$ cat src/rtl/rf_wb_arbiter_pkg.sv
// Shared sizing defaults and the write-port select encoding for rf_wb_arbiter.
package rf_wb_arbiter_pkg;

  localparam int RF_ARB_DATA_WIDTH     = 32;
  localparam int RF_ARB_REG_ADDR_WIDTH = 5;
  localparam int RF_ARB_REG_DEPTH      = 32;
  localparam int RF_ARB_FIFO_DEPTH     = 2;
  localparam int RF_ARB_MAX_OUT        = 4;
  localparam int RF_ARB_STARVE_LIMIT   = 4;

  typedef enum logic [1:0] {
    SEL_NONE = 2'b00,
    SEL_CORE = 2'b01,
    SEL_COP  = 2'b10
  } wb_sel_e;

endpackage

$ cat src/rtl/rf_wb_arbiter_fifo.sv
// rf_wb_fifo: small {rd,data} result buffer; pointers carry one extra wrap bit for full/empty.
module rf_wb_fifo
  import rf_wb_arbiter_pkg::*;
#(
  parameter int DATA_WIDTH = RF_ARB_DATA_WIDTH,
  parameter int ADDR_WIDTH = RF_ARB_REG_ADDR_WIDTH,
  parameter int DEPTH      = RF_ARB_FIFO_DEPTH
) (
  input  logic                  i_clk,
  input  logic                  i_rst,
  input  logic                  i_push,
  input  logic [ADDR_WIDTH-1:0] i_push_rd,
  input  logic [DATA_WIDTH-1:0] i_push_data,
  input  logic                  i_pop,
  output logic                  o_full,
  output logic                  o_empty,
  output logic [ADDR_WIDTH-1:0] o_head_rd,
  output logic [DATA_WIDTH-1:0] o_head_data
);

  localparam int PTR_W = $clog2(DEPTH);
  localparam logic [PTR_W:0] PTR_INC = {{PTR_W{1'b0}}, 1'b1};

  logic [PTR_W:0]        r_wr_ptr;
  logic [PTR_W:0]        r_rd_ptr;
  logic [ADDR_WIDTH-1:0] r_rd_mem   [DEPTH];
  logic [DATA_WIDTH-1:0] r_data_mem [DEPTH];
  logic                  w_push;
  logic                  w_pop;

  assign w_push      = i_push & ~o_full;
  assign w_pop       = i_pop & ~o_empty;
  assign o_empty     = (r_wr_ptr == r_rd_ptr);
  assign o_full      = (r_wr_ptr[PTR_W] != r_rd_ptr[PTR_W]) &&
                       (r_wr_ptr[PTR_W-1:0] == r_rd_ptr[PTR_W-1:0]);
  assign o_head_rd   = r_rd_mem[r_rd_ptr[PTR_W-1:0]];
  assign o_head_data = r_data_mem[r_rd_ptr[PTR_W-1:0]];

  always_ff @(posedge i_clk) begin
    if (i_rst) begin
      r_wr_ptr <= {(PTR_W+1){1'b0}};
      r_rd_ptr <= {(PTR_W+1){1'b0}};
    end else begin
      if (w_push) begin
        r_wr_ptr <= r_wr_ptr + PTR_INC;
      end
      if (w_pop) begin
        r_rd_ptr <= r_rd_ptr + PTR_INC;
      end
    end
  end

  // Storage needs no reset: only entries between the pointers are ever read.
  always_ff @(posedge i_clk) begin
    if (w_push) begin
      r_rd_mem[r_wr_ptr[PTR_W-1:0]]   <= i_push_rd;
      r_data_mem[r_wr_ptr[PTR_W-1:0]] <= i_push_data;
    end
  end

endmodule

$ cat src/rtl/rf_wb_arbiter.sv
// rf_wb_arbiter: shares the regFile write port between core writeback and buffered coprocessor results.
// Defining COP_STARVE_GUARD_EN adds a starvation guard that briefly stalls the core to drain a result.
module rf_wb_arbiter
  import rf_wb_arbiter_pkg::*;
#(
  parameter int DATA_WIDTH     = RF_ARB_DATA_WIDTH,
  parameter int REG_ADDR_WIDTH = RF_ARB_REG_ADDR_WIDTH,
  parameter int REG_DEPTH      = RF_ARB_REG_DEPTH,
  parameter int FIFO_DEPTH     = RF_ARB_FIFO_DEPTH,
  parameter int MAX_OUT        = RF_ARB_MAX_OUT,
  parameter int STARVE_LIMIT   = RF_ARB_STARVE_LIMIT
) (
  input  logic                      i_clk,
  input  logic                      i_rst,
  input  logic                      i_core_wb_valid,
  input  logic [REG_ADDR_WIDTH-1:0] i_core_wb_rd,
  input  logic [DATA_WIDTH-1:0]     i_core_wb_data,
  output logic                      o_core_stall,
  input  logic                      i_cop_issue_valid,
  input  logic [REG_ADDR_WIDTH-1:0] i_cop_issue_rd,
  output logic                      o_cop_issue_ready,
  input  logic                      i_cop_res_valid,
  input  logic [REG_ADDR_WIDTH-1:0] i_cop_res_rd,
  input  logic [DATA_WIDTH-1:0]     i_cop_res_data,
  output logic                      o_cop_res_ready,
  input  logic [REG_ADDR_WIDTH-1:0] i_dec_rs1,
  input  logic [REG_ADDR_WIDTH-1:0] i_dec_rs2,
  input  logic [REG_ADDR_WIDTH-1:0] i_dec_rd,
  output logic                      o_hazard,
  output logic                      o_rf_we,
  output logic [REG_ADDR_WIDTH-1:0] o_rf_waddr,
  output logic [DATA_WIDTH-1:0]     o_rf_wdata,
  output logic [REG_DEPTH-1:0]      o_busy_vec,
  output logic                      o_err_waw
);

  localparam int OUT_W = $clog2(MAX_OUT + 1);
  localparam logic [OUT_W-1:0]          OUT_MAX  = OUT_W'(MAX_OUT);
  localparam logic [OUT_W-1:0]          OUT_ONE  = OUT_W'(32'd1);
  localparam logic [OUT_W-1:0]          OUT_ZERO = {OUT_W{1'b0}};
  localparam logic [REG_ADDR_WIDTH-1:0] X0       = {REG_ADDR_WIDTH{1'b0}};

  logic [REG_DEPTH-1:0]      r_busy;
  logic [OUT_W-1:0]          r_outstanding;
  logic                      r_err_waw;
  logic                      r_core_stall;
  logic [REG_DEPTH-1:0]      w_busy_next;
  logic [OUT_W-1:0]          w_out_next;
  logic                      w_fifo_full;
  logic                      w_fifo_empty;
  logic [REG_ADDR_WIDTH-1:0] w_head_rd;
  logic [DATA_WIDTH-1:0]     w_head_data;
  logic                      w_push;
  logic                      w_pop;
  logic                      w_core_win;
  logic                      w_accept;
  wb_sel_e                   w_sel;

  // x0 is never tracked, so a zero index never reports busy.
  function automatic logic busy_at(input logic [REG_DEPTH-1:0] vec,
                                   input logic [REG_ADDR_WIDTH-1:0] idx);
    return (idx != X0) && vec[idx];
  endfunction

  rf_wb_fifo #(
    .DATA_WIDTH (DATA_WIDTH),
    .ADDR_WIDTH (REG_ADDR_WIDTH),
    .DEPTH      (FIFO_DEPTH)
  ) u_fifo (
    .i_clk       (i_clk),
    .i_rst       (i_rst),
    .i_push      (w_push),
    .i_push_rd   (i_cop_res_rd),
    .i_push_data (i_cop_res_data),
    .i_pop       (w_pop),
    .o_full      (w_fifo_full),
    .o_empty     (w_fifo_empty),
    .o_head_rd   (w_head_rd),
    .o_head_data (w_head_data)
  );

  assign o_cop_res_ready   = ~w_fifo_full;
  assign o_cop_issue_ready = (r_outstanding < OUT_MAX) &&
                             ((i_cop_issue_rd == X0) || !r_busy[i_cop_issue_rd]);
  assign o_hazard          = busy_at(r_busy, i_dec_rs1) | busy_at(r_busy, i_dec_rs2) |
                             busy_at(r_busy, i_dec_rd);
  assign w_push            = i_cop_res_valid & ~w_fifo_full & ~i_rst;
  assign w_accept          = i_cop_issue_valid & o_cop_issue_ready & ~i_rst;
  assign w_pop             = (w_sel == SEL_COP);
  assign w_core_win        = (w_sel == SEL_CORE);
  assign o_busy_vec        = r_busy;
  assign o_err_waw         = r_err_waw;
  assign o_core_stall      = r_core_stall;

  // A guard stall slot always goes to the buffered result.
  always_comb begin
    w_sel = SEL_NONE;
    if (i_rst) begin
      w_sel = SEL_NONE;
    end else if (r_core_stall && !w_fifo_empty) begin
      w_sel = SEL_COP;
    end else if (i_core_wb_valid) begin
      w_sel = SEL_CORE;
    end else if (!w_fifo_empty) begin
      w_sel = SEL_COP;
    end else begin
      w_sel = SEL_NONE;
    end
  end

  always_comb begin
    o_rf_we    = 1'b0;
    o_rf_waddr = X0;
    o_rf_wdata = {DATA_WIDTH{1'b0}};
    case (w_sel)
      SEL_CORE: begin
        o_rf_we    = (i_core_wb_rd != X0);
        o_rf_waddr = i_core_wb_rd;
        o_rf_wdata = i_core_wb_data;
      end
      SEL_COP: begin
        o_rf_we    = (w_head_rd != X0);
        o_rf_waddr = w_head_rd;
        o_rf_wdata = w_head_data;
      end
      default: begin
        o_rf_we    = 1'b0;
        o_rf_waddr = X0;
        o_rf_wdata = {DATA_WIDTH{1'b0}};
      end
    endcase
  end

  // Scoreboard: an accept and a pop never hit the same rd because ready sees registered busy.
  always_comb begin
    w_busy_next = r_busy;
    for (int i = 0; i < REG_DEPTH; i++) begin
      if (i == 0) begin
        w_busy_next[i] = 1'b0;
      end else if (w_accept && (i_cop_issue_rd == REG_ADDR_WIDTH'(i))) begin
        w_busy_next[i] = 1'b1;
      end else if (w_pop && (w_head_rd == REG_ADDR_WIDTH'(i))) begin
        w_busy_next[i] = 1'b0;
      end else begin
        w_busy_next[i] = r_busy[i];
      end
    end
    case ({w_accept, w_pop})
      2'b10:   w_out_next = r_outstanding + OUT_ONE;
      2'b01:   w_out_next = (r_outstanding == OUT_ZERO) ? OUT_ZERO : (r_outstanding - OUT_ONE);
      default: w_out_next = r_outstanding;
    endcase
  end

  always_ff @(posedge i_clk) begin
    if (i_rst) begin
      r_busy        <= {REG_DEPTH{1'b0}};
      r_outstanding <= OUT_ZERO;
      r_err_waw     <= 1'b0;
    end else begin
      r_busy        <= w_busy_next;
      r_outstanding <= w_out_next;
      r_err_waw     <= w_core_win && busy_at(r_busy, i_core_wb_rd);
    end
  end

`ifdef COP_STARVE_GUARD_EN
  localparam int STARVE_W = $clog2(STARVE_LIMIT + 1);
  localparam logic [STARVE_W-1:0] STARVE_ONE  = STARVE_W'(32'd1);
  localparam logic [STARVE_W-1:0] STARVE_LAST = STARVE_W'(STARVE_LIMIT - 1);

  logic [STARVE_W-1:0] r_starve_cnt;

  // Count core wins over a waiting result; the wrap-around win forces one drain slot.
  always_ff @(posedge i_clk) begin
    if (i_rst) begin
      r_starve_cnt <= {STARVE_W{1'b0}};
      r_core_stall <= 1'b0;
    end else begin
      if (w_pop) begin
        r_starve_cnt <= {STARVE_W{1'b0}};
      end else if (w_core_win && !w_fifo_empty) begin
        r_starve_cnt <= r_starve_cnt + STARVE_ONE;
      end
      r_core_stall <= w_core_win && !w_fifo_empty && (r_starve_cnt == STARVE_LAST);
    end
  end
`else
  always_ff @(posedge i_clk) begin
    if (i_rst) begin
      r_core_stall <= 1'b0;
    end else begin
      r_core_stall <= 1'b0;
    end
  end
`endif

endmodule

$ cat config.mk
export PLATFORM = asap7
export DESIGN_NAME = rf_wb_arbiter
export DESIGN_NICKNAME = d
export VERILOG_FILES = /design/src/rtl/rf_wb_arbiter_pkg.sv /design/src/rtl/rf_wb_arbiter_fifo.sv /design/src/rtl/rf_wb_arbiter.sv
export SDC_FILE = /design/constraint.sdc
export NUM_CORES = 1
export LEC_CHECK = 0
export ABC_AREA = 1
export BUFFER_PORTS_ARGS = -buffer_cell BUFx4_ASAP7_75t_R
export CORE_ASPECT_RATIO = 0.5
export CORE_UTILIZATION = 50
export CORNER = TC
export CTS_BUF_LIST = BUFx8_ASAP7_75t_R BUFx16f_ASAP7_75t_R
export CTS_CLUSTER_SIZE = 20
export DETAILED_ROUTE_END_ITERATION = 16
export GPL_TIMING_DRIVEN = 0
export PLACE_DENSITY = 0.74
export RECOVER_POWER = 25
export SLEW_MARGIN = 20
export SYNTH_ARGS = -nofsm -noshare
export SYNTH_HDL_FRONTEND = slang
export SYNTH_SLANG_ARGS = --single-unit
$ cat constraint.sdc
# times in ps, capacitances in fF
create_clock -name i_clk -period 350 [get_ports i_clk]
set_clock_uncertainty 5 [all_clocks]
set_input_delay 35 -clock i_clk [delete_from_list [all_inputs] [get_ports i_clk]]
set_output_delay 35 -clock i_clk [all_outputs]
set_load 3 [all_outputs]
==> summary.md, run 1 <==
| Metric | Value |
|---|---|
| Status | finished, violations left |
| Violated checks | setup timing |
| Worst vdd ir | between 5000 and 6000 µV |
| DR pass1 iterations | 4 |
| Pwr/cell area | between 10,000 and 15,000 nW/µm² |
| Min Hold Slack | about 1.7 ps |
| Synth top area share | 0.289 |
| Cells after DPL | roughly 1,200 |
| Initial drt markers | about 230 |
| Max Root-Sink Buffers | 2 |
| I/O Buffers | 165 |
| TNS Setup | -943 ps |
| Detail Route Antenna Nets | 0 |
| Crit Path Max Fanout | 8 |
| Initial Utilization | 0.510 |
| Setup ws final | -29.3 ps |
| Leakage Power | around 150 nW |
| Async S/R FF share, synth | 0 |
| Avg Vias per Cell | between 7 and 8 |
| Max_cap viols | 0 |
| Num Clock Sinks | roughly 110 |
| Final Max Slew Viols | 0 |
| WL/cell | between 2 and 2.5 µm |
| Synth-to-Final Area Change | 33.8% |
| I/O pins | approximately 170 |
| Worst r2r src | o_busy_vec[24]$_SDFFE_PP0P_ |
| Diodes inserted | 0 |
| Fin. Hold Viols | 0 |
| FMAX | roughly 2.6 GHz |
| Ys Warns | 1 |
| Slew @ Worst Pin | 86.1 ps |
| Gate Count Post-Synth | 969 |
| TritonCTS clock tree | built |
| Clk pin slew, worst setup/hold paths | roughly 12 ps |
| RR Endpoint | o_busy_vec[13]$_SDFFE_PP0P_ |
| First-pass GRT wire length | around 5.0 mm |
| Netlist Area Pre-Place | 115 µm² |
| CP Launch Type | flop |
| Arrival @ worst endpoint | between 300 and 400 ps |
| Post-synth top area cell | DFFHQNx1 |
| Vias in the first global route | 9,586 |
| Hold Path Cell Cnt | 3 |
| CTS Root Cell | BUFx8 |
| Non-filler instance count after layout | between 1,000 and 1,500 |
| Mean Syn Cell Area | between 0.1 and 0.15 µm² |
| Die Height | ~13 µm |
| Fraction of layout cells with a size suffix above 1 | 0.395 |
| Fill cell total of the finished layout | ~1,200 |
| WHS Endpoint | u_fifo.r_data_mem[1][31]$_DFFE_PP_ |
| Die area | 299 µm² |
| Nets | roughly 1,400 |
| Most frequent cell after synthesis | NAND2x1 |
| H-tree lvl count | 4 |
| Min Clock Period, post-route | between 300 and 400 ps |
| Largest net degree at the start of global routing | 17 |
| Top cells by count, synth | 159 x NAND2x1, 114 x DFFHQNx1, 112 x AO21x1 |
| Predominant post-synthesis flop cell | DFFHQNx1 |
| Drt drc | 0 |
| Row cnt | 39 |
| Core area | 226 µm² |
| Final setup vio count | 39 |
| Synth Register Bits | roughly 110 |
| DRT Wirelength | roughly 3.3 mm |
| Crit path capture type | output pin |
| Total Routing Usage GR | 0.133 |
| Worst Hold Class | in2reg |
| Share of the yosys chip area belonging to registers | 0.289 |
| Grt ovf | 0 |
| Overall power | between 0.0015 and 0.002 W |
| RSZ-0062 raised after global routing | yes |
| GP Congestion | 0.600 |
| Hold Crit Start | i_cop_res_data[31] |
| Setup Crit Path Kind | reg2out |
| Vias | between 10,000 and 15,000 |
| Post-synth cell types | 38 |
| Die X | roughly 23 µm |
| Worst skew pair latency | about 80 ps |
| Cts bufs inserted | 17 |
| Period utilisation layout | 1.08 |
| Reg2Reg Depth | 12 |
| Top cells by area, synth | DFFHQNx1 29%, NAND2x1 12%, AO21x1 8.5% |
| DP HPWL | 2.38 mm |
| Worst slew margin | 0.731 |
| Worst path required time | around 310 ps |
| R2r setup slk | 4 ps |
[metal layers]
metal | GRT usage | part of all wire | vias to the layer above | wire (µm)
M4 | 0.0501 | 0.12 | 155 | 416
M3 | 0.271 | 0.49 | 792 | 1630
M2 | 0.290 | 0.35 | 5461 | 1150
M5 | 0.0375 | 0.040 | 0 | 132
M7 | 0 | 0 | - | 0
M6 | 0 | 0 | 0 | 0
M1 | - | - | 3886 | -
[through the flow]
step / instance area (µm²) / setup slack [ps] / util
3_5_place_dp: 134 / -11.4 / 0.595
4_1_cts: 153 / -22.0 / 0.677
3_3_place_gp: 134 / -9.30 / 0.595
2_1_floorplan: 115 / 22.4 / -
6_report: 154 / -29.3 / 0.683
5_1_grt: 154 / -37.7 / 0.683
[cells in the final DEF (no fill, tap or decap), drive strengths merged]
master / instances
BUF: 367
NAND2: 160
DFFHQN: 114
AO21: 112
NOR2: 112
INV: 95
OA21: 68
OAI21: 57
AOI21: 50
AO32: 39
NAND3: 34
AND3: 20
AND2: 16
OR3: 9
OA211: 7
OAI22: 5
AO221: 4
NOR3: 3
XOR2: 3
TIELO: 2
CKINVDC: 2
XNOR2: 2
AO31: 1
AOI211: 1
OR5: 1
AOI221: 1
[power breakdown]
group	switching [W]	total, W	internal [W]
clock	0.000216	0.000577	0.000361
sequential	0.0000623	0.000579	0.000517
combinational	0.000211	0.000446	0.000235
total	0.000490	0.00160	0.00111
[critical path, cell delays in order (launching register included)]
cell and delay, ps:
DFFHQNx1 57, XNOR2x2 40, AND2x2 20, OR3x1 29
BUFx6f 23, INVx8 12, BUFx6f 21, AO32x1 30
BUFx6f 21
[sequential cells by signal, summed over array words and instances (netlist names), named ones only]
name,cells
o_busy_vec,31
o_err_waw,1
r_outstanding,3
u_fifo.r_data_mem,64
u_fifo.r_rd_mem,10
u_fifo.r_rd_ptr,2
u_fifo.r_wr_ptr,2
[cell families (layout without fill, tap and decap cells)]
family,count (synthesis),after routing,synth area share
DFF,114,114,0.289
xor gates and xnor gates,5,5,0.00709
other,1,2,0.000380
buffers and inverters,149,464,0.0887
and+or+nand+nor,355,355,0.298
AOI/OAI and AO/OA,345,345,0.317
[how the worst max path moves through the flow]
stage,start,end,slack [ps],cells after the start
finish,u_fifo.r_rd_ptr[1]$_SDFFE_PP0P_,o_rf_wdata[6],-29,8
global route,u_fifo.r_rd_ptr[1]$_SDFFE_PP0P_,o_rf_wdata[6],-38,8
CTS,u_fifo.r_rd_ptr[1]$_SDFFE_PP0P_,o_rf_wdata[1],-22,8
detailed placement,u_fifo.r_wr_ptr[0]$_SDFFE_PP0P_,o_rf_waddr[4],-11,10
global placement,u_fifo.r_wr_ptr[0]$_SDFFE_PP0P_,o_rf_waddr[4],-9,10
floorplan,u_fifo.r_wr_ptr[0]$_SDFFE_PP0P_,o_rf_waddr[4],22,9
[repair_timing]
| item | 4_1_cts | 5_1_grt |
|---|---|---|
| hold buffers | 60 | 16 |
| cloned | 3 | 0 |
| setup buffers | 32 | 9 |
| hold endpoints to repair | 81 | 16 |
| endpoints found under the setup margin | 40 | 40 |
| resized for setup | 160 | 2 |
| pin swaps | 10 | 5 |
[final cells by class]
class	instances	area [µm²]	area share
well taps	78	2.27	0.0148
inverters	84	4.23	0.0274
repair buffers	285	28.4	0.184
clock inverters	13	1.63	0.0106
plain buffers	64	6.69	0.0434
clock buffers	18	5.63	0.0365
flip-flops and latches	114	33.4	0.217
tie cells	2	0.0875	0.000567
multi-input cells	705	71.9	0.466
Note: power is estimated with default switching activity, not from simulation.
==> run 2: changes to the inputs <==
--- a/config.mk
+++ b/config.mk
@@ -5,7 +5,7 @@
 export SDC_FILE = /design/constraint.sdc
 export NUM_CORES = 1
 export LEC_CHECK = 0
-export ABC_AREA = 1
+export ABC_AREA = 0
 export BUFFER_PORTS_ARGS = -buffer_cell BUFx4_ASAP7_75t_R
 export CORE_ASPECT_RATIO = 0.5
 export CORE_UTILIZATION = 50
@@ -14,7 +14,7 @@
 export CTS_CLUSTER_SIZE = 20
 export DETAILED_ROUTE_END_ITERATION = 16
 export GPL_TIMING_DRIVEN = 0
-export PLACE_DENSITY = 0.74
+export PLACE_DENSITY = 0.75
 export RECOVER_POWER = 25
 export SLEW_MARGIN = 20
 export SYNTH_ARGS = -nofsm -noshare
==> run 2 against run 1 <==
The flow still finishes with violations (setup timing). Clock-buffer cell count is 6 higher. Sequential cell count stayed put. Synthesized area is 9.6% lower. Final area is 6.5% lower. Sequential share of layout area is 1.5 points higher. Maximum frequency is 4.3% lower. Synthesized cell count is 7.5% lower. Power is 24% higher. Via count is 3.3% lower. Global-route usage is 0.20 points higher. Die area is 8.5% lower. Non-clock buffer count is 8 higher.
==> summary.md, run 2 <==
| Metric | Value |
|---|---|
| Status | finished, violations left |
| Violated checks | setup timing |
| GP Congestion | 0.600 (about the same) |
| Cell Chain, Critical Path | INVx1, OA211x2, OR3x1, OA211x2, OR3x1, AO222x2, BUFx6f |
| First-pass GRT wire length | 4.67 mm (-7.4%) |
| Max reg flops | 64 (unchanged) |
| Num Clock Sinks | 114 (unchanged) |
| Most frequent cells in the layout | 140 x NAND2x1, 134 x BUFx2, 127 x BUFx4 |
| I/O Buffers | 166 (+0.61%) |
| Initial Utilization | 0.512 (+0.00172) |
| Slew @ Worst Pin | 92.8 ps (+6.63 ps) |
| Switching Fraction | 0.305 (-0.000682) |
| DP HPWL | 2.22 mm (-6.9%) |
| Die area | 274 µm² (-8.5%) |
| CTS Root Cell | BUFx8 |
| Worst r2r src | o_busy_vec[7]$_SDFFE_PP0P_ |
| Switch Pwr | 0.000604 W (+23%) |
| Ys Warns | 1 (unchanged) |
| Top cells by count, synth | 140 x NAND2x1, 120 x AO21x1, 114 x DFFHQNx1 |
| Min Clock Period, post-route | 396 ps (+16.9 ps) |
| Crit Path Max Fanout | 5 (-3) |
| Final Max Slew Viols | 0 (unchanged) |
| Max Root-Sink Buffers | 2 (unchanged) |
| Row cnt | 37 (-5.1%) |
| Worst path required time | 310 ps (about the same) |
| Detail Route Antenna Nets | 0 (unchanged) |
| Mean Syn Cell Area | 0.116 µm² (-2.2%) |
| Synth Register Bits | 114 (unchanged) |
| Worst slew margin | 0.710 (-0.0207) |
| Routed M2 length | 1.12 mm (-3.3%) |
| Worst skew pair latency | 82 ps (+2 ps) |
| Share of the yosys chip area belonging to registers | 0.319 (+0.0307) |
| Die X | 22.4 µm (-4.5%) |
| Diodes inserted | 0 (unchanged) |
| RSZ-0062 raised after global routing | yes |
| Delay-heaviest family, CP | compound AO/OA/AOI/OAI gates |
| WHS Endpoint | o_busy_vec[17]$_SDFFE_PP0P_ |
| TNS Setup | -501 ps (+442 ps) |
| Fin. Hold Viols | 0 (unchanged) |
| Post-synth cell types | 33 (-13%) |
| Hold Crit Start | i_cop_issue_rd[4] |
| Nets | 1,301 (-5.2%) |
| Vias | 9,959 (-3.3%) |
| FMAX | 2.52 GHz (-4.3%) |
| Avg Vias per Cell | 7.73 (+2.3%) |
| Leakage Power | 146 nW (-5.8%) |
| Wire length on M3 | 1.50 mm (-7.8%) |
| WL M4 | 419 µm (+0.72%) |
| Hold Path Cell Cnt | 3 (unchanged) |
| Setup Crit Path Kind | reg2out |
| Cts bufs inserted | 17 (unchanged) |
| Die Height | 12.2 µm (-4.2%) |
| Worst vdd ir | 5780 µV (+7.1%) |
| Drt drc | 0 (unchanged) |
| Async S/R FF share, synth | 0 (unchanged) |
| Vias in the first global route | 8,963 (-6.5%) |
| RR Endpoint | o_busy_vec[14]$_SDFFE_PP0P_ |
| P_int | 0.00138 W (+24%) |
| Period utilisation layout | 1.13 (+0.0482) |
| Crit path capture type | output pin |
| Sequential power share | 0.346 (-0.016) |
| Final setup vio count | 35 (-10%) |
| Pwr/cell area | 13,700 nW/µm² (+32%) |
| Synth top area share | 0.319 (+0.0307) |
| CP max-delay cell | DFFHQNx1 |
| DR pass1 iterations | 4 (unchanged) |
| Gate Count Post-Synth | 896 (-7.5%) |
| Core area | 203 µm² (-9.9%) |
| Top cells by area, synth | DFFHQNx1 32%, NAND2x1 12%, AO21x1 10% |
| CP Launch Type | flop |
| Most frequent cell after synthesis | NAND2x1 |
| Overall power | 0.00198 W (+24%) |
| R2r setup slk | -23 ps (-27 ps) |
| Clk pin slew, worst setup/hold paths | 13 ps (about the same) |
| H-tree lvl count | 4 (unchanged) |
| TritonCTS clock tree | built |
| Grt ovf | 0 (unchanged) |
| Initial drt markers | 205 (-8.9%) |
| Most common cell after layout, fill and taps aside | NAND2x1 |
| Clock share of power | 0.336 (-0.024) |
| Max incr delay on CP | 54 ps (-3 ps) |
| Logic pwr share | 0.318 (+0.040) |
| Post-synth top area cell | DFFHQNx1 |
| Arrival @ worst endpoint | 356 ps (+17 ps) |
| Fill cell total of the finished layout | 997 (-16%) |
| Max layer used | M5 |
| WL/cell | 2.44 µm (-0.19%) |
| Buffer and inverter count on the worst path | 2 (-2) |
| Reg2Reg Depth | 12 (unchanged) |
| Fraction of layout cells with a size suffix above 1 | 0.437 (+0.0417) |
| Total Routing Usage GR | 0.135 (+0.00195) |
| Setup ws final | -46.2 ps (-16.9 ps) |
| DRT Wirelength | 3.15 mm (-5.6%) |
| Max_cap viols | 0 (unchanged) |
| I/O pins | 174 (unchanged) |
| Netlist Area Pre-Place | 104 µm² (-9.6%) |
| Worst Hold Class | in2reg |
| Synth-to-Final Area Change | 38.5% |
| Predominant post-synthesis flop cell | DFFHQNx1 |
| Largest net degree at the start of global routing | 17 (unchanged) |
[run 2: cell type report]
| cell class | instances | area (µm²) | share of cell area |
|---|---|---|---|
| clock buffers | 24 | 7.26 | 0.0503 |
| clock inverters | 8 | 1.40 | 0.00971 |
| flip-flops and latches | 114 | 33.3 | 0.231 |
| well taps | 74 | 2.16 | 0.0150 |
| repair buffers | 286 | 28.2 | 0.196 |
| multi-input cells | 642 | 62.7 | 0.434 |
| tie cells | 2 | 0.0875 | 0.000607 |
| plain buffers | 71 | 6.02 | 0.0418 |
| inverters | 68 | 3.11 | 0.0215 |
[run 2: worst max path at each step]
stage	startpoint	endpoint	slack [ps]	depth (start not counted)
after floorplan	o_busy_vec[14]$_SDFFE_PP0P_	o_busy_vec[16]$_SDFFE_PP0P_	2	8
after global placement	i_cop_issue_rd[2]	o_busy_vec[28]$_SDFFE_PP0P_	-22	10
after detailed placement	i_cop_issue_rd[2]	o_busy_vec[20]$_SDFFE_PP0P_	-24	10
after CTS	o_busy_vec[7]$_SDFFE_PP0P_	o_hazard	-47	8
after global routing	o_busy_vec[7]$_SDFFE_PP0P_	o_hazard	-54	9
final	o_busy_vec[2]$_SDFFE_PP0P_	o_hazard	-46	7
[run 2: routing by layer]
metal  up-vias  track usage
M5           0       0.0372
M1        3739            -
M3         876        0.270
M7           -            0
M2        5194        0.306
M6           0            0
M4         150       0.0448
[run 2: logic make-up after synthesis]
logic type	Yosys count	share of synthesized area
compound gates	287	0.295
other cells	1	0.000420
flops	114	0.319
simple gates	350	0.297
buf+inv	139	0.0808
xor+xnor	5	0.00770
[run 2: power by group through the flow]
stage               sequential [W]  clock (W)  combinational, W
detailed placement        0.000694          0          0.000540
CTS                       0.000684   0.000667          0.000594
finish                    0.000685   0.000665          0.000630
floorplan                 0.000687          0          0.000426
global route              0.000692   0.000683          0.000654
global placement          0.000693          0          0.000536
[run 2: tightest hold or removal path, cell delays in order]
cell and delay (ps):
BUFx4 23, AND5x1 23, OA21x2 23
[run 2: per-stage QoR]
step                      setup slack (ps)  std cells  utilization  instance area, µm²  hold slack (ps)
after floorplan                       1.60        897            -                 104             38.2
after global placement               -22.0       1137        0.606                 123             61.2
after detailed placement             -24.2       1137        0.606                 123             61.8
after CTS                            -47.2       1270        0.693                 141           0.0263
after global routing                 -53.6       1289        0.709                 144             5.00
final                                -46.2       1289        0.709                 144             6.76
[run 2: what timing repair did]
action | 4_1_cts | 5_1_grt
gates resized for setup | 45 | 86
cloned | 1 | 3
hold endpoints to repair | 74 | 15
setup buffers | 28 | 5
setup endpoints to repair | 65 | 84
hold buffers | 72 | 11
pin swaps | 18 | 10
==> run 3: changes to the inputs <==
--- a/config.mk
+++ b/config.mk
@@ -8,14 +8,17 @@
 export ABC_AREA = 0
 export BUFFER_PORTS_ARGS = -buffer_cell BUFx4_ASAP7_75t_R
 export CORE_ASPECT_RATIO = 0.5
+export CORE_MARGIN = 1
 export CORE_UTILIZATION = 50
 export CORNER = TC
 export CTS_BUF_LIST = BUFx8_ASAP7_75t_R BUFx16f_ASAP7_75t_R
 export CTS_CLUSTER_SIZE = 20
 export DETAILED_ROUTE_END_ITERATION = 16
 export GPL_TIMING_DRIVEN = 0
+export HOLD_SLACK_MARGIN = 12.0
 export PLACE_DENSITY = 0.75
 export RECOVER_POWER = 25
+export REMOVE_ABC_BUFFERS = 1
 export SLEW_MARGIN = 20
 export SYNTH_ARGS = -nofsm -noshare
 export SYNTH_HDL_FRONTEND = slang
==> run 3 against run 2 <==
The flow still finishes with violations (setup timing). First-iteration DRC count fell by 33%. Combinational power rose by 6.2%. Largest cell class unchanged. Hold slack improved by 7.0 ps. Global-route usage fell by 1.0 points. Sequential cell count did not move. Critical endpoint unchanged. Via count fell by 3.1%. Non-clock buffer count fell by 28.
==> summary.md, run 3 (synthesized netlist as in run 2, its figures left out) <==
| Metric | Value |
|---|---|
| TritonCTS clock tree | built |
| DR pass1 iterations | 4 (unchanged) |
| Cells after DPL | 1,092 (-4.0%) |
| Non-filler instance count after layout | 1,262 (-2.1%) |
| CP Launch Type | flop |
| Wire length on M3 | 1.41 mm (-6.1%) |
| Cell Chain, Critical Path | BUFx3, NAND2x1, OA211x2, OR3x1, AND3x1, OR3x1, AO222x2, BUFx6f |
| Crit path top cell by count | OR3x1 |
| Violated checks | setup timing |
| WL M4 | 323 µm (-23%) |
| Fill cell total of the finished layout | 971 (-2.6%) |
| CP max-delay cell | DFFHQNx1 |
| Routed M2 length | 1.00 mm (-10%) |
| Overall power | 0.00194 W (-2.2%) |
| Worst Hold Class | in2reg |
| Max reg flops | 64 (unchanged) |
| Die Height | 12.2 µm (unchanged) |
| Slew @ Worst Pin | 126 ps (+33.4 ps) |
| Placed cell area | 122 µm² (-1.1%) |
| Max_cap viols | 0 (unchanged) |
| Largest net degree at the start of global routing | 40 (+23) |
| Vias | 9,650 (-3.1%) |
| Multi-input gate area | 63.2 µm² (+0.86%) |
| Die area | 274 µm² (unchanged) |
| Diodes inserted | 0 (unchanged) |
| Fin. Hold Viols | 0 (unchanged) |
| Arrival @ worst endpoint | 348 ps (-8 ps) |
| RSZ-0062 raised after global routing | yes |
| DRT Wirelength | 2.84 mm (-9.7%) |
| CP Capture Point | o_hazard |
| Most common cell after layout, fill and taps aside | NAND2x1 |
| Min Clock Period, post-route | 388 ps (-8.02 ps) |
| Grt ovf | 0 (unchanged) |
| FMAX | 2.58 GHz (+2.1%) |
| Final setup vio count | 53 (+51%) |
| Drt drc | 0 (unchanged) |
| Initial drt markers | 137 (-33%) |
| I/O pins | 174 (unchanged) |
| Worst path required time | 310 ps (about the same) |
| Design Area, Final | 144 µm² (-0.32%) |
| Die X | 22.4 µm (unchanged) |
| Reg2Reg Depth | 9 (-3) |
| Crit Path Max Fanout | 4 (-1) |
| Setup ws final | -38.2 ps (+8.02 ps) |
| Setup Crit Path Kind | reg2out |
| R2r setup slk | -18 ps (+5 ps) |
| First-pass GRT wire length | 4.40 mm (-5.8%) |
| Num Clock Sinks | 114 (unchanged) |
| Vias in the first global route | 8,875 (-0.98%) |
| Nets | 1,274 (-2.1%) |
| Period utilisation layout | 1.11 (-0.0229) |
| Storage element area | 33.4 µm² (+0.26%) |
| RR Endpoint | o_busy_vec[4]$_SDFFE_PP0P_ |
| I/O Buffers | 171 (+3.0%) |
| Hold Crit Start | i_cop_issue_rd[1] |
| Max incr delay on CP | 59 ps (+5 ps) |
| Worst r2r src | o_busy_vec[15]$_SDFFE_PP0P_ |
| Clk pin slew, worst setup/hold paths | 13 ps (about the same) |
| Pwr/cell area | 13,500 nW/µm² (-1.9%) |
| Total Routing Usage GR | 0.125 (-0.0105) |
| Detail Route Antenna Nets | 0 (unchanged) |
| Max Root-Sink Buffers | 2 (unchanged) |
| Worst slew margin | 0.606 (-0.104) |
| WL/cell | 2.25 µm (-7.8%) |
| Status | finished, violations left |
| GP Congestion | 0.570 (-5.0%) |
| Leakage Power | 150 nW (+2.6%) |
| Cts bufs inserted | 17 (unchanged) |
| Synth-to-Final Area Change | 38.0% |
| Most frequent cells in the layout | 140 x NAND2x1, 132 x BUFx4, 119 x AO21x1 |
| Final Max Slew Viols | 0 (unchanged) |
| Critical Path Start | o_busy_vec[3]$_SDFFE_PP0P_ |
| CTS Root Cell | BUFx8 |
| Initial Utilization | 0.512 (unchanged) |
| H-tree lvl count | 4 (unchanged) |
| Fraction of layout cells with a size suffix above 1 | 0.428 (-0.00943) |
| Avg Vias per Cell | 7.65 (-1.0%) |
| Core area | 203 µm² (unchanged) |
| DP HPWL | 1.99 mm (-10%) |
| Crit path capture type | output pin |
| Worst skew pair latency | 79 ps (-3 ps) |
| Row cnt | 37 (unchanged) |
| Worst vdd ir | 5560 µV (-3.8%) |
==> run 3: worst min path at each step <==
stage / to / slack, ps / cells after the start
2_1_floorplan: o_busy_vec[10]$_SDFFE_PP0P_ / 25 / 1
3_3_place_gp: o_busy_vec[12]$_SDFFE_PP0P_ / 61 / 2
3_5_place_dp: o_busy_vec[1]$_SDFFE_PP0P_ / 62 / 2
4_1_cts: o_busy_vec[17]$_SDFFE_PP0P_ / 13 / 3
5_1_grt: o_busy_vec[12]$_SDFFE_PP0P_ / 14 / 4
6_report: o_busy_vec[12]$_SDFFE_PP0P_ / 14 / 4
==> run 3: where the power goes <==
group | switching, W | internal, W | leakage (nW)
Clock | 0.000192 | 0.000387 | 10.5
Sequential | 0.0000951 | 0.000593 | 26.4
Combinational | 0.000299 | 0.000370 | 113
Total | 0.000586 | 0.00135 | 150
==> run 3: worst max-delay path, delay by kind of cell, from the launching register on <==
| kind | cells | cell delay [ps] |
|---|---|---|
| simple gates | 4 | 82 |
| flops | 1 | 59 |
| buf+inv | 2 | 47 |
| compound gates | 2 | 80 |
==> run 3: per-layer routing <==
metal | global-route usage | part of all wire | vias up
M1 | - | - | 3688
M2 | 0.264 | 0.35 | 5117
M3 | 0.263 | 0.50 | 726
M4 | 0.0397 | 0.11 | 119
M5 | 0.0385 | 0.037 | 0
M6 | 0 | 0 | 0
M7 | 0 | 0 | -
==> run 3: metrics by stage <==
step	hold slack, ps	setup TNS (ps)	worst slack, ps	util
final	13.7	-427	-38.2	0.707
after global routing	14.1	-967	-46.1	0.707
after CTS	13.4	-188	-35.2	0.699
after detailed placement	62.4	-3232	-46.9	0.600
after global placement	61.3	-44524	-451	0.582
after floorplan	24.7	-26976	-277	-
==> run 3: layout make-up <==
| type | count | share of cell area |
|---|---|---|
| sequential | 114 | 0.232 |
| inverter | 68 | 0.0225 |
| tie | 2 | 0.000609 |
| clock buffer | 21 | 0.0438 |
| clock inverter | 11 | 0.00467 |
| multi-input combinational | 643 | 0.440 |
| timing repair buffer | 329 | 0.241 |
| tap | 74 | 0.0150 |
==> run 3: timing repair <==
item                                   CTS  global route
cloned                                   6             0
endpoints found under the hold margin   83             1
setup endpoints to repair               64            87
hold buffers                            80             1
gates resized for setup                105            32
setup buffers                           47             9
pin swaps                               32            31
